`src/rtl/rom_pkg.sv`:
```
// Shared definitions for the burst ROM reader: default widths and FSM state encoding.
// The optional running-sum output is enabled with the ROM_READER_SUM_EN macro.
package rom_pkg;

    localparam int ADDR_W_DEF = 6;
    localparam int DATA_W_DEF = 16;

    typedef enum logic [1:0] {
        ST_IDLE  = 2'd0,
        ST_READ  = 2'd1,
        ST_DRAIN = 2'd2
    } state_t;

    // The final ROM load of a burst is the one issued while exactly one word remains.
    function automatic logic is_last_load(input logic [ADDR_W_DEF+15:0] remaining);
        return remaining == 1;
    endfunction

endpackage

```
`src/rtl/rom_reader_if.sv`:
```
// Control, ROM-side and stream-side signals of rom_reader bundled as one interface.
// The sum_o wire is present only when ROM_READER_SUM_EN is defined.
interface rom_reader_if
    import rom_pkg::*;
#(
    parameter int ADDR_W = ADDR_W_DEF,
    parameter int DATA_W = DATA_W_DEF
) ();

    logic              start_i;
    logic [ADDR_W-1:0] base_i;
    logic [ADDR_W:0]   len_i;
    logic [ADDR_W-1:0] rom_addr_o;
    logic [DATA_W-1:0] rom_data_i;
    logic [DATA_W-1:0] dout_o;
    logic              dout_valid_o;
    logic              dout_ready_i;
    logic              busy_o;
    logic              done_o;
`ifdef ROM_READER_SUM_EN
    logic [DATA_W-1:0] sum_o;

    modport slave (
        input  start_i, base_i, len_i, rom_data_i, dout_ready_i,
        output rom_addr_o, dout_o, dout_valid_o, busy_o, done_o, sum_o
    );

    modport master (
        output start_i, base_i, len_i, rom_data_i, dout_ready_i,
        input  rom_addr_o, dout_o, dout_valid_o, busy_o, done_o, sum_o
    );
`else
    modport slave (
        input  start_i, base_i, len_i, rom_data_i, dout_ready_i,
        output rom_addr_o, dout_o, dout_valid_o, busy_o, done_o
    );

    modport master (
        output start_i, base_i, len_i, rom_data_i, dout_ready_i,
        input  rom_addr_o, dout_o, dout_valid_o, busy_o, done_o
    );
`endif

endinterface

```
`src/rtl/rom_reader.sv`:
```
// Burst reader: streams len_i consecutive words of a combinational ROM from base_i over a
// valid/ready port. Defining ROM_READER_SUM_EN adds a per-burst modulo sum output (sum_o).
module rom_reader
    import rom_pkg::*;
#(
    parameter int ADDR_W = ADDR_W_DEF,
    parameter int DATA_W = DATA_W_DEF
) (
    input  logic        clk_i,
    input  logic        rst_i,
    rom_reader_if.slave bus
);

    state_t            state_q, state_d;
    logic [ADDR_W-1:0] addr_q,  addr_d;
    logic [ADDR_W:0]   rem_q,   rem_d;
    logic [DATA_W-1:0] dout_q,  dout_d;
    logic              valid_q, valid_d;
    logic              done_q,  done_d;
    logic              load;
    logic              beat;
    logic              start_ok;
    logic              last_load;

    // The output register may be refilled whenever it is empty or being drained this cycle.
    assign load      = !valid_q || bus.dout_ready_i;
    assign beat      = valid_q && bus.dout_ready_i;
    assign start_ok  = bus.start_i && (bus.len_i != '0);
    assign last_load = is_last_load({{(ADDR_W_DEF+15-ADDR_W){1'b0}}, rem_q});

    // FSM: state register
    always_ff @(posedge clk_i or posedge rst_i) begin
        if (rst_i) begin
            state_q <= ST_IDLE;
        end else begin
            state_q <= state_d;
        end
    end

    // FSM: next-state logic
    always_comb begin
        state_d = state_q;
        case (state_q)
            ST_IDLE: begin
                if (start_ok) begin
                    state_d = ST_READ;
                end
            end
            ST_READ: begin
                if (load && last_load) begin
                    state_d = ST_DRAIN;
                end
            end
            ST_DRAIN: begin
                if (beat) begin
                    state_d = ST_IDLE;
                end
            end
            default: state_d = ST_IDLE;
        endcase
    end

    // FSM: outputs
    always_comb begin
        bus.busy_o       = (state_q != ST_IDLE);
        bus.rom_addr_o   = addr_q;
        bus.dout_o       = dout_q;
        bus.dout_valid_o = valid_q;
        bus.done_o       = done_q;
    end

    // Datapath next values
    always_comb begin
        addr_d  = addr_q;
        rem_d   = rem_q;
        dout_d  = dout_q;
        valid_d = valid_q;
        done_d  = 1'b0;
        case (state_q)
            ST_IDLE: begin
                if (bus.start_i) begin
                    if (start_ok) begin
                        addr_d = bus.base_i;
                        rem_d  = bus.len_i;
                    end else begin
                        done_d = 1'b1;
                    end
                end
            end
            ST_READ: begin
                if (load) begin
                    dout_d  = bus.rom_data_i;
                    valid_d = 1'b1;
                    addr_d  = addr_q + 1'b1;
                    rem_d   = rem_q - 1'b1;
                end
            end
            ST_DRAIN: begin
                if (beat) begin
                    valid_d = 1'b0;
                    done_d  = 1'b1;
                end
            end
            default: begin
                valid_d = 1'b0;
            end
        endcase
    end

    always_ff @(posedge clk_i or posedge rst_i) begin
        if (rst_i) begin
            addr_q  <= '0;
            rem_q   <= '0;
            dout_q  <= '0;
            valid_q <= 1'b0;
            done_q  <= 1'b0;
        end else begin
            addr_q  <= addr_d;
            rem_q   <= rem_d;
            dout_q  <= dout_d;
            valid_q <= valid_d;
            done_q  <= done_d;
        end
    end

`ifdef ROM_READER_SUM_EN
    logic [DATA_W-1:0] sum_q, sum_d;

    // Every loaded word is eventually accepted, so summing at load time gives the beat sum
    // one cycle before done_o.
    always_comb begin
        sum_d = sum_q;
        if (state_q == ST_IDLE && start_ok) begin
            sum_d = '0;
        end else if (state_q == ST_READ && load) begin
            sum_d = sum_q + bus.rom_data_i;
        end
    end

    always_ff @(posedge clk_i or posedge rst_i) begin
        if (rst_i) begin
            sum_q <= '0;
        end else begin
            sum_q <= sum_d;
        end
    end

    assign bus.sum_o = sum_q;
`endif

endmodule

```
`src/flat_wrapper.sv`:
```
// flat-port wrapper written by rule: the top's interface ports become plain ports
module rom_reader_flat import rom_pkg::*;
#(
    parameter int ADDR_W = ADDR_W_DEF,
    parameter int DATA_W = DATA_W_DEF
)
  (clk_i, rst_i, bus_start_i, bus_base_i, bus_len_i, bus_rom_data_i, bus_dout_ready_i, bus_rom_addr_o, bus_dout_o, bus_dout_valid_o, bus_busy_o, bus_done_o);
  rom_reader_if #(.ADDR_W(ADDR_W), .DATA_W(DATA_W)) bus_i ();
  input  logic clk_i;
  input  logic rst_i;
  input wire logic [$bits(bus_i.start_i)-1:0] bus_start_i;
  input wire logic [$bits(bus_i.base_i)-1:0] bus_base_i;
  input wire logic [$bits(bus_i.len_i)-1:0] bus_len_i;
  input wire logic [$bits(bus_i.rom_data_i)-1:0] bus_rom_data_i;
  input wire logic [$bits(bus_i.dout_ready_i)-1:0] bus_dout_ready_i;
  output wire logic [$bits(bus_i.rom_addr_o)-1:0] bus_rom_addr_o;
  output wire logic [$bits(bus_i.dout_o)-1:0] bus_dout_o;
  output wire logic [$bits(bus_i.dout_valid_o)-1:0] bus_dout_valid_o;
  output wire logic [$bits(bus_i.busy_o)-1:0] bus_busy_o;
  output wire logic [$bits(bus_i.done_o)-1:0] bus_done_o;
  assign bus_i.start_i = bus_start_i;
  assign bus_i.base_i = bus_base_i;
  assign bus_i.len_i = bus_len_i;
  assign bus_i.rom_data_i = bus_rom_data_i;
  assign bus_i.dout_ready_i = bus_dout_ready_i;
  assign bus_rom_addr_o = bus_i.rom_addr_o;
  assign bus_dout_o = bus_i.dout_o;
  assign bus_dout_valid_o = bus_i.dout_valid_o;
  assign bus_busy_o = bus_i.busy_o;
  assign bus_done_o = bus_i.done_o;
  rom_reader #(.ADDR_W(ADDR_W), .DATA_W(DATA_W)) u_core (.clk_i(clk_i), .rst_i(rst_i), .bus(bus_i));
endmodule
```
`config.mk`:
```
export PLATFORM = asap7
export DESIGN_NAME = rom_reader_flat
export DESIGN_NICKNAME = d
export VERILOG_FILES = /design/src/rtl/rom_pkg.sv /design/src/rtl/rom_reader_if.sv /design/src/rtl/rom_reader.sv /design/src/flat_wrapper.sv
export SDC_FILE = /design/constraint.sdc
export NUM_CORES = 1
export LEC_CHECK = 0
export BUFFER_PORTS_ARGS = -buffer_cell BUFx3_ASAP7_75t_R
export CAP_MARGIN = 20
export CORE_UTILIZATION = 35
export CORNER = TC
export CTS_BUF_LIST = BUFx8_ASAP7_75t_R
export DETAILED_ROUTE_END_ITERATION = 12
export HOLD_SLACK_MARGIN = 12.0
export PLACE_DENSITY = 0.58
export SLEW_MARGIN = 25
export SYNTH_ARGS = -nofsm -noshare
export SYNTH_HDL_FRONTEND = slang
export SYNTH_SLANG_ARGS = --single-unit
```
`constraint.sdc`:
```
# times in ps, capacitances in fF
create_clock -name clk_i -period 240 [get_ports clk_i]
set_input_delay 0 -clock clk_i [delete_from_list [all_inputs] [get_ports clk_i]]
set_output_delay 0 -clock clk_i [all_outputs]
set_load 1 [all_outputs]
```
==> flow_metrics.env, run 1 <==
export IMPL_peakVddDrop_mv=4.51
export IMPL_path_cells="BUFx3 -> INVx1 -> OR3x1 -> OAI22x1 -> AOI22x1"
export IMPL_synthCells=192
export IMPL_layout_commonest_cell="BUFx3"
export IMPL_worstSetupPathType="register to register"
export IMPL_viasPerCell=5.80
export IMPL_clk_pin_slew_ps=14
export IMPL_crit_required_ps=266
export IMPL_cts_tree="built"
export IMPL_yosysTopAreaCellShare=0.454
export IMPL_hold_viol=0
export IMPL_drt_iter0_markers=78
export IMPL_die_area_sq_um=118
export IMPL_wl_per_cell_microns=1.54
export IMPL_layout_drive_gt1_share=0.554
export IMPL_area_delta_synth_final_pct=55.1
export IMPL_placedInstanceArea_sq_um=36.3
export IMPL_worst_slew_pin_slew_ps=108
export IMPL_gr_total_overflow=0
export IMPL_setup_tns_ps=0
export IMPL_yosysWarnings=1
export IMPL_netlist_area_sq_um=27.6
export IMPL_drc=0
export IMPL_status="completed"
export IMPL_dp_slack_ps=0.334
export IMPL_totalWireLength_microns=664
export IMPL_cp_top_family="flip-flops"
export IMPL_power_mw=0.620
export IMPL_post_dp_hpwl_microns=456
export IMPL_most_common_layout_cells="BUFx3 (75), BUFx2 (70), INVx1 (34)"
export IMPL_die_w_microns=10.9
export IMPL_ant_nets=0
export IMPL_fmax_mhz=4310
export IMPL_worst_slack_ps=8.12
export IMPL_period_share=0.966
export IMPL_track_usage=0.0696
export IMPL_grt_pass1_vias=2366
export IMPL_gp_congestion=0.508
export IMPL_clock_path_buffers=2
export IMPL_maxCapViolations=0
export IMPL_finalClockSkew_ps=2.04
export IMPL_power_density_nw_per_um2=14500
export IMPL_cts_buffers=5
export IMPL_syn_area_per_cell_sq_um=0.144
export IMPL_cp_data_arrival_time_ps=258
export IMPL_ys_seq_elements=33
export IMPL_clock_sinks=33
export IMPL_period_needed_ps=232
export IMPL_drt_pass1_iterations=2
export IMPL_setup_violations=0
export IMPL_rsz0062_at_grt="false"
export IMPL_core_sq_um=76.0
export IMPL_hold_class="primary input to register"
export IMPL_cts_root_buf="BUFx8"
export IMPL_nets=400
export IMPL_num_vias=2506
export IMPL_ys_top_cells_by_area="DFFASRHQNx1 (45%), OA21x2 (7.0%), OR2x2 (5.7%)"
export IMPL_diodes=0
export IMPL_synth_cell_type_count=34
export IMPL_yosysTopAreaCell="DFFASRHQNx1"
export IMPL_relSlewSlack=0.663
export IMPL_start_util=0.362
export IMPL_slowest_delay_ps=75
export IMPL_slowest_stage="DFFASRHQNx1"
export IMPL_final_max_slew_viol_count=0
export IMPL_stdcell_area_sq_um=42.7
export IMPL_grt_start_max_net_pins=34
export IMPL_reg2reg_slack_ps=8
export IMPL_ios=58
export IMPL_worstSetupEndpointType="register"
export IMPL_leakagePower_nw=34.9
export IMPL_htree_levels=2
export IMPL_grt_pass1_wl_mm=1.09
export IMPL_crit_buf_inv=2
export IMPL_path_max_fanout=10
export IMPL_die_h_microns=10.9
export IMPL_final_cells=432
export IMPL_rows=32
export IMPL_port_buffers=57
export IMPL_dpl_cell_count=352
export IMPL_insertion_delay_ps=47
export IMPL_ys_seq_area_frac=0.454
export IMPL_worstSetupStartpointType="register"
-- sequential cells by signal (all words and copies together), names as in the netlist --
register / cells
u_core.bus.dout_o: 16
u_core.rem_q: 7
u_core.bus.rom_addr_o: 6
u_core.state_q: 2
u_core.bus.done_o: 1
u_core.bus.dout_valid_o: 1
-- power by group --
part           switching [mW]  internal, mW  total, mW  leakage (nW)
logic                   0.115         0.145      0.261          27.4
registers              0.0308         0.197      0.228          6.17
clock network          0.0574        0.0736      0.131          1.32
-- cell usage after synthesis --
library cell	number
AO32x1	9
AND2x2	1
AND4x2	1
BUFx2	7
OR4x1	4
AND3x4	1
OAI22x1	1
OR3x1	6
BUFx3	2
AO222x2	1
AOI21x1	1
OA33x2	1
OR4x2	1
TIEHIx1	1
AO21x1	3
OR2x2	18
BUFx6f	3
AND4x1	2
INVx3	1
OA211x2	1
NAND3x1	2
OAI21x1	9
DFFASRHQNx1	33
AND3x1	4
OA21x2	19
AOI22x1	10
BUFx12f	1
NOR2x1	4
AO221x2	2
NAND2x1	5
AO22x1	3
AND5x1	1
INVx1	33
OR5x1	1
-- through the flow --
step	hold slack, ps	util
6_report	13.5	0.562
5_1_grt	14.9	0.562
4_1_cts	12.1	0.559
3_5_place_dp	25.0	0.477
3_3_place_gp	24.4	0.477
2_1_floorplan	7.75	-
-- final cells by class --
class	instances	area (sq um)
clock buffer	5	0.875
clock inverter	3	0.160
fill	400	33.3
inverter	34	1.52
multi-input combinational	111	12.2
sequential	33	12.5
tap	64	1.87
tie	33	1.44
timing repair buffer	149	12.2
-- metal layers --
metal | up-vias | GRT usage | wire length, microns
M1 | 982 | - | -
M2 | 1341 | 0.161 | 262
M3 | 159 | 0.135 | 320
M4 | 24 | 0.0227 | 59
M5 | 0 | 0.0215 | 22
M6 | 0 | 0 | 0
M7 | - | 0 | 0
-- worst paths after layout --
| kind | start | endpoint | depth (start not counted) |
|---|---|---|---|
| max | u_core.state_q[1]$_DFFE_PP0P_ | u_core.bus.rom_addr_o[5]$_DFFE_PP0P_ | 5 |
| min | bus_len_i[0] | u_core.rem_q[0]$_DFFE_PP0P_ | 5 |
| max reg2reg | u_core.state_q[1]$_DFFE_PP0P_ | u_core.bus.rom_addr_o[5]$_DFFE_PP0P_ | 5 |
| min reg2reg | u_core.bus.rom_addr_o[4]$_DFFE_PP0P_ | u_core.bus.rom_addr_o[4]$_DFFE_PP0P_ | 1 |
| max in group asynchronous | rst_i | u_core.bus.rom_addr_o[2]$_DFFE_PP0P_ | 5 |
| min in group asynchronous | rst_i | u_core.bus.dout_o[2]$_DFFE_PP0P_ | 5 |
-- what timing repair did --
action,CTS,global route
gates resized for setup,1,1
hold buffers,70,0
endpoints found under the hold margin,65,0
setup buffers,0,2
pin swaps,0,0
setup endpoints to repair,1,18
-- logic make-up (layout without fill, tap and decap cells) --
kind of cell	count (synthesis)	count (layout)	share of synthesized area
AOI/OAI and AO/OA	60	60	0.260
and+or+nand+nor	51	51	0.179
buffers and inverters	47	191	0.105
other	1	33	0.00159
DFF	33	33	0.454
-- worst min-delay path: stages --
cell and delay (ps):
BUFx2 15, BUFx3 17, INVx1 10, OA21x2 22, AOI22x1 9
No activity file was read; power rests on OpenSTA's default activity.
==> inputs of run 2 (changes only) <==
--- a/config.mk
+++ b/config.mk
@@ -5,6 +5,7 @@
 export SDC_FILE = /design/constraint.sdc
 export NUM_CORES = 1
 export LEC_CHECK = 0
+export ABC_AREA = 1
 export BUFFER_PORTS_ARGS = -buffer_cell BUFx3_ASAP7_75t_R
 export CAP_MARGIN = 20
 export CORE_UTILIZATION = 35
==> run 2 against run 1 <==
Effect of this change: combinational power grew 140%; synthesized cell count is 16% higher; fmax is 0.97% higher; global-route usage shrank 0.51 points; via count is 4.8% lower; cell area is 4.2% higher; utilization decreased by 1.4 points; area after synthesis rose by 6.7%; critical endpoint is now u_core.bus.rom_addr_o[1]$_DFFE_PP0P_; clock skew is 0.16 ps lower; count of clock-buffer cells in the layout up 1; total power up 67%; clock power is 6% higher.
==> flow_metrics.env, run 2 <==
export IMPL_hold_viol=0
export IMPL_dpl_cell_count=391
export IMPL_insertion_delay_ps=46
export IMPL_clk_pin_slew_ps=13
export IMPL_synth_cell_type_count=26
export IMPL_post_cts_repair_setup_buffers=0
export IMPL_dr_wl_m3_microns=287
export IMPL_worstSetupStartpointType="register"
export IMPL_grt_start_max_net_pins=34
export IMPL_slowest_stage="DFFASRHQNx1"
export IMPL_num_vias=2385
export IMPL_yosysTopAreaCell="DFFASRHQNx1"
export IMPL_die_w_microns=11.2
export IMPL_finalClockSkew_ps=1.87
export IMPL_final_max_slew_viol_count=0
export IMPL_rows=33
export IMPL_crit_cells=7
export IMPL_ys_seq_area_frac=0.425
export IMPL_synthArstFlopShare=1.00
export IMPL_cts_root_buf="BUFx8"
export IMPL_clock_sinks=33
export IMPL_period_needed_ps=230
export IMPL_leakagePower_nw=33.8
export IMPL_core_sq_um=81.3
export IMPL_cts_repair_resized=0
export IMPL_layout_drive_gt1_share=0.439
export IMPL_cp_top_family="flip-flops"
export IMPL_drc=0
export IMPL_gr_total_overflow=0
export IMPL_ctsHoldBuffers=60
export IMPL_most_common_layout_cells="BUFx3 (73), BUFx2 (60), INVx1 (39)"
export IMPL_ys_top_cells_by_area="DFFASRHQNx1 (43%), NAND2x1 (8.0%), AO21x1 (7.1%)"
export IMPL_setup_violations=0
export IMPL_clock_path_buffers=2
export IMPL_slowest_delay_ps=74
export IMPL_track_usage=0.0646
export IMPL_yosysMostFrequentCell="INVx1"
export IMPL_layout_commonest_cell="BUFx3"
export IMPL_drt_iter0_markers=33
export IMPL_synthFlopType="DFFASRHQNx1"
export IMPL_cts_tree="built"
export IMPL_yosysWarnings=1
export IMPL_ios=58
export IMPL_ff2ff_path_depth=7
export IMPL_worstSetupPathType="register to register"
export IMPL_cts_buffers=5
export IMPL_synthCells=222
export IMPL_totalWireLength_microns=611
export IMPL_start_util=0.362
export IMPL_grt_pass1_wl_mm=1.05
export IMPL_largest_reg_flops=16
export IMPL_ant_nets=0
export IMPL_crit_required_ps=269
export IMPL_relSlewSlack=0.684
export IMPL_grt_pass1_vias=2388
export IMPL_wl_per_cell_microns=1.33
export IMPL_dp_slack_ps=7.58
export IMPL_die_h_microns=11.2
export IMPL_setup_tns_ps=0
export IMPL_m2Wirelength_microns=244
export IMPL_synth_common_cells="INVx1 (38), DFFASRHQNx1 (33), NAND2x1 (27)"
export IMPL_diodes=0
export IMPL_htree_levels=2
export IMPL_status="completed"
export IMPL_maxCapViolations=0
export IMPL_power_density_nw_per_um2=23200
export IMPL_period_share=0.957
export IMPL_yosysTopAreaCellShare=0.425
export IMPL_final_util=0.548
export IMPL_post_dp_hpwl_microns=441
export IMPL_port_buffers=57
export IMPL_rsz0062_at_grt="false"
export IMPL_netlist_area_sq_um=29.4
export IMPL_worst_slew_pin_slew_ps=101
export IMPL_hold_depth=5
export IMPL_hold_class="primary input to register"
export IMPL_path_cells="BUFx3 -> NAND2x1 -> BUFx6f -> AND2x2 -> AO21x1 -> NAND2x2 -> OAI21x1"
export IMPL_area_delta_synth_final_pct=51.5
export IMPL_dr_wl_m4_microns=57
export IMPL_peakVddDrop_mv=5.37
export IMPL_path_max_fanout=10
export IMPL_gp_congestion=0.502
export IMPL_worstSetupEndpointType="register"
export IMPL_drt_pass1_iterations=2
export IMPL_viasPerCell=5.21
export IMPL_nets=425
export IMPL_crit_buf_inv=2
export IMPL_final_cells=458
export IMPL_worst_slack_ps=10.4
export IMPL_ys_seq_elements=33
export IMPL_die_area_sq_um=125
export IMPL_fmax_mhz=4350
export IMPL_cp_data_arrival_time_ps=259
export IMPL_syn_area_per_cell_sq_um=0.132
==> run 2: final cells by class <==
type                            count  area (sq um)
Inverter                           41          1.90
Multi-Input combinational cell    140          14.2
Clock inverter                      1        0.0437
Tie cell                           33          1.44
Sequential cell                    33          12.5
Clock buffer                        6          1.05
Tap cell                           66          1.92
Fill cell                         458          36.8
Timing Repair Buffer              138          11.5
==> run 2: worst paths after layout <==
check | startpoint | to | slack [ps]
worst max-delay path | u_core.state_q[1]$_DFFE_PP0P_ | u_core.bus.rom_addr_o[1]$_DFFE_PP0P_ | 10
worst min-delay path | bus_base_i[0] | u_core.bus.rom_addr_o[0]$_DFFE_PP0P_ | 13
worst max register to register | u_core.state_q[1]$_DFFE_PP0P_ | u_core.bus.rom_addr_o[1]$_DFFE_PP0P_ | 10
worst min register to register | u_core.bus.dout_o[5]$_DFFE_PP0P_ | u_core.bus.dout_o[5]$_DFFE_PP0P_ | 70
max in group asynchronous | rst_i | u_core.bus.rom_addr_o[3]$_DFFE_PP0P_ | 191
min in group asynchronous | rst_i | u_core.bus.dout_o[13]$_DFFE_PP0P_ | 22
==> run 2: cell families after synthesis <==
group,Yosys count,synth area share
other,1,0.00149
AO/OA/AOI/OAI,54,0.189
flip-flops,33,0.425
XOR/XNOR,6,0.0327
AND/OR/NAND/NOR,80,0.260
buffers and inverters,48,0.0907
==> run 2: stage by stage <==
stage	total power, mW	hold slack, ps	cell area, sq um
global route	1.08	12.9	44.5
detailed placement	0.885	26.6	39.1
CTS	1.04	12.3	44.5
floorplan	0.721	7.69	30.8
finish	1.03	13.5	44.5
global placement	0.882	26.1	39.1
==> run 2: where the power goes <==
| group | switching [mW] | internal [mW] |
|---|---|---|
| combinational | 0.306 | 0.308 |
| clock | 0.0532 | 0.0853 |
| sequential | 0.0337 | 0.248 |
| total | 0.392 | 0.642 |
==> run 2: worst reg2reg max path, stage by stage, from the launching register on <==
cell and delay, ps:
DFFASRHQNx1 74, BUFx3 31, NAND2x1 20, BUFx6f 26, AND2x2 24, AO21x1 21
NAND2x2 11, OAI21x1 8
==> run 2: layer usage <==
layer / GRT usage / part of all wire
M7: 0 / 0
M6: 0 / 0
M5: 0.0196 / 0.034
M4: 0.0263 / 0.093
M3: 0.131 / 0.47
M2: 0.138 / 0.40
==> inputs of run 3 (changes only) <==
--- a/config.mk
+++ b/config.mk
@@ -8,12 +8,13 @@
 export ABC_AREA = 1
 export BUFFER_PORTS_ARGS = -buffer_cell BUFx3_ASAP7_75t_R
 export CAP_MARGIN = 20
-export CORE_UTILIZATION = 35
+export CORE_UTILIZATION = 55
 export CORNER = TC
 export CTS_BUF_LIST = BUFx8_ASAP7_75t_R
+export CTS_CLUSTER_SIZE = 16
 export DETAILED_ROUTE_END_ITERATION = 12
 export HOLD_SLACK_MARGIN = 12.0
-export PLACE_DENSITY = 0.58
+export PLACE_DENSITY = 0.83
 export SLEW_MARGIN = 25
 export SYNTH_ARGS = -nofsm -noshare
 export SYNTH_HDL_FRONTEND = slang
==> run 3 against run 2 <==
Effect of this change: non-clock buffer count decreased by 5; critical endpoint unchanged; cell area decreased by 2.0%; routed wire length increased by 15%.
==> flow_metrics.env, run 3 (same netlist as run 2, synthesis figures left out) <==
export IMPL_clk_pin_slew_ps=15
export IMPL_post_dp_hpwl_microns=442
export IMPL_die_area_sq_um=86.7
export IMPL_path_max_fanout=9
export IMPL_status="completed"
export IMPL_finalClockSkew_ps=2.37
export IMPL_wl_per_cell_microns=1.59
export IMPL_final_max_slew_viol_count=0
export IMPL_worstSetupEndpointType="register"
export IMPL_clock_sinks=33
export IMPL_hold_viol=0
export IMPL_ios=58
export IMPL_area_delta_synth_final_pct=48.4
export IMPL_final_util=0.859
export IMPL_die_h_microns=9.31
export IMPL_crit_path_start="u_core.state_q[1]$_DFFE_PP0P_"
export IMPL_totalWireLength_microns=700
export IMPL_drt_pass1_iterations=4
export IMPL_cp_data_arrival_time_ps=262
export IMPL_cts_repair_resized=0
export IMPL_most_common_layout_cells="BUFx3 (69), BUFx2 (59), INVx1 (39)"
export IMPL_timing_rr_end="u_core.bus.rom_addr_o[1]$_DFFE_PP0P_"
export IMPL_grt_start_max_net_pins=34
export IMPL_track_usage=0.102
export IMPL_layout_commonest_cell="BUFx3"
export IMPL_reg2reg_slack_ps=7
export IMPL_crit_path_end="u_core.bus.rom_addr_o[1]$_DFFE_PP0P_"
export IMPL_r2r_start="u_core.state_q[1]$_DFFE_PP0P_"
export IMPL_worstSetupPathType="register to register"
export IMPL_crit_required_ps=269
export IMPL_core_sq_um=50.8
export IMPL_maxCapViolations=0
export IMPL_peakVddDrop_mv=5.76
export IMPL_htree_levels=2
export IMPL_grt_pass1_vias=2471
export IMPL_setup_violations=0
export IMPL_ff2ff_path_depth=7
export IMPL_drt_iter0_markers=37
export IMPL_viasPerCell=5.84
export IMPL_period_needed_ps=233
export IMPL_drc=0
export IMPL_leakagePower_nw=33.1
export IMPL_gr_total_overflow=0
export IMPL_worst_slew_pin_slew_ps=97.5
export IMPL_cts_root_buf="BUFx8"
export IMPL_clock_path_buffers=2
export IMPL_cts_buffers=5
export IMPL_cts_tree="built"
export IMPL_diodes=0
export IMPL_fmax_mhz=4290
export IMPL_stdcell_area_sq_um=43.7
export IMPL_power_density_nw_per_um2=23500
export IMPL_num_vias=2568
export IMPL_rows=26
export IMPL_worstSetupStartpointType="register"
export IMPL_largest_reg_flops=16
export IMPL_ant_nets=0
export IMPL_nets=420
export IMPL_port_buffers=57
export IMPL_gp_congestion=0.518
export IMPL_grt_pass1_wl_mm=1.15
export IMPL_placedInstanceArea_sq_um=38.2
export IMPL_period_share=0.970
export IMPL_relSlewSlack=0.695
export IMPL_rsz0062_at_grt="false"
export IMPL_start_util=0.579
export IMPL_insertion_delay_ps=47
export IMPL_layout_drive_gt1_share=0.433
export IMPL_hold_class="primary input to register"
export IMPL_die_w_microns=9.31
==> run 3: cell count changes in the layout (fill, tap and decap cells not counted) <==
cell / delta
INVx2: +2
BUFx8: -1
BUFx3: -4
BUFx2: -1
==> run 3: how the worst min path moves through the flow <==
stage | start | to | slack, ps | depth (start not counted)
final | bus_base_i[0] | u_core.bus.rom_addr_o[0]$_DFFE_PP0P_ | 14 | 5
after CTS | bus_base_i[0] | u_core.bus.rom_addr_o[0]$_DFFE_PP0P_ | 13 | 5
after floorplan | bus_len_i[5] | u_core.rem_q[5]$_DFFE_PP0P_ | 8 | 2
after global placement | bus_len_i[5] | u_core.rem_q[5]$_DFFE_PP0P_ | 29 | 3
after global routing | bus_base_i[0] | u_core.bus.rom_addr_o[0]$_DFFE_PP0P_ | 15 | 5
after detailed placement | bus_len_i[5] | u_core.rem_q[5]$_DFFE_PP0P_ | 29 | 3
==> run 3: routing by layer <==
layer / wire, microns / GRT usage
M2: 225 / 0.216
M7: 0 / 0
M6: 0 / 0
M4: 77 / 0.0267
M3: 368 / 0.224
M5: 28 / 0.0289
==> run 3: report_power, final <==
group | internal (mW) | total [mW] | switching (mW)
clock | 0.0736 | 0.131 | 0.0574
sequential | 0.248 | 0.287 | 0.0394
combinational | 0.298 | 0.608 | 0.310
==> run 3: timing repair <==
item,4_1_cts,5_1_grt
setup buffers,0,1
hold buffers,59,0
endpoints found under the setup margin,0,5
hold endpoints to repair,65,0
==> run 3: final cells by class <==
cell class | instances | area [sq um]
Clock buffer | 5 | 0.875
Sequential cell | 33 | 12.5
Clock inverter | 3 | 0.160
Inverter | 41 | 1.90
Multi-Input combinational cell | 140 | 14.2
Timing Repair Buffer | 133 | 11.1
Tie cell | 33 | 1.44
Tap cell | 52 | 1.52
Fill cell | 186 | 7.14
==> run 3: metrics by stage <==
step                setup TNS, ps  total power, mW  setup slack [ps]  hold slack (ps)  std cells
finish                          0             1.03              7.16             13.5        440
global route                    0             1.06              1.07             14.7        440
CTS                             0             1.02              6.19             13.4        439
detailed placement              0            0.871              3.35             28.5        372
global placement                0            0.864              6.81             28.6        372
floorplan                    -130            0.721             -19.7             7.69        254
==> run 3: critical path, cell delays in order, from the launching register on <==
cell and delay [ps]:
DFFASRHQNx1 75, BUFx3 31, NAND2x1 20, BUFx6f 26
AND2x2 21, AO21x1 21, NAND2x2 11, OAI21x1 8
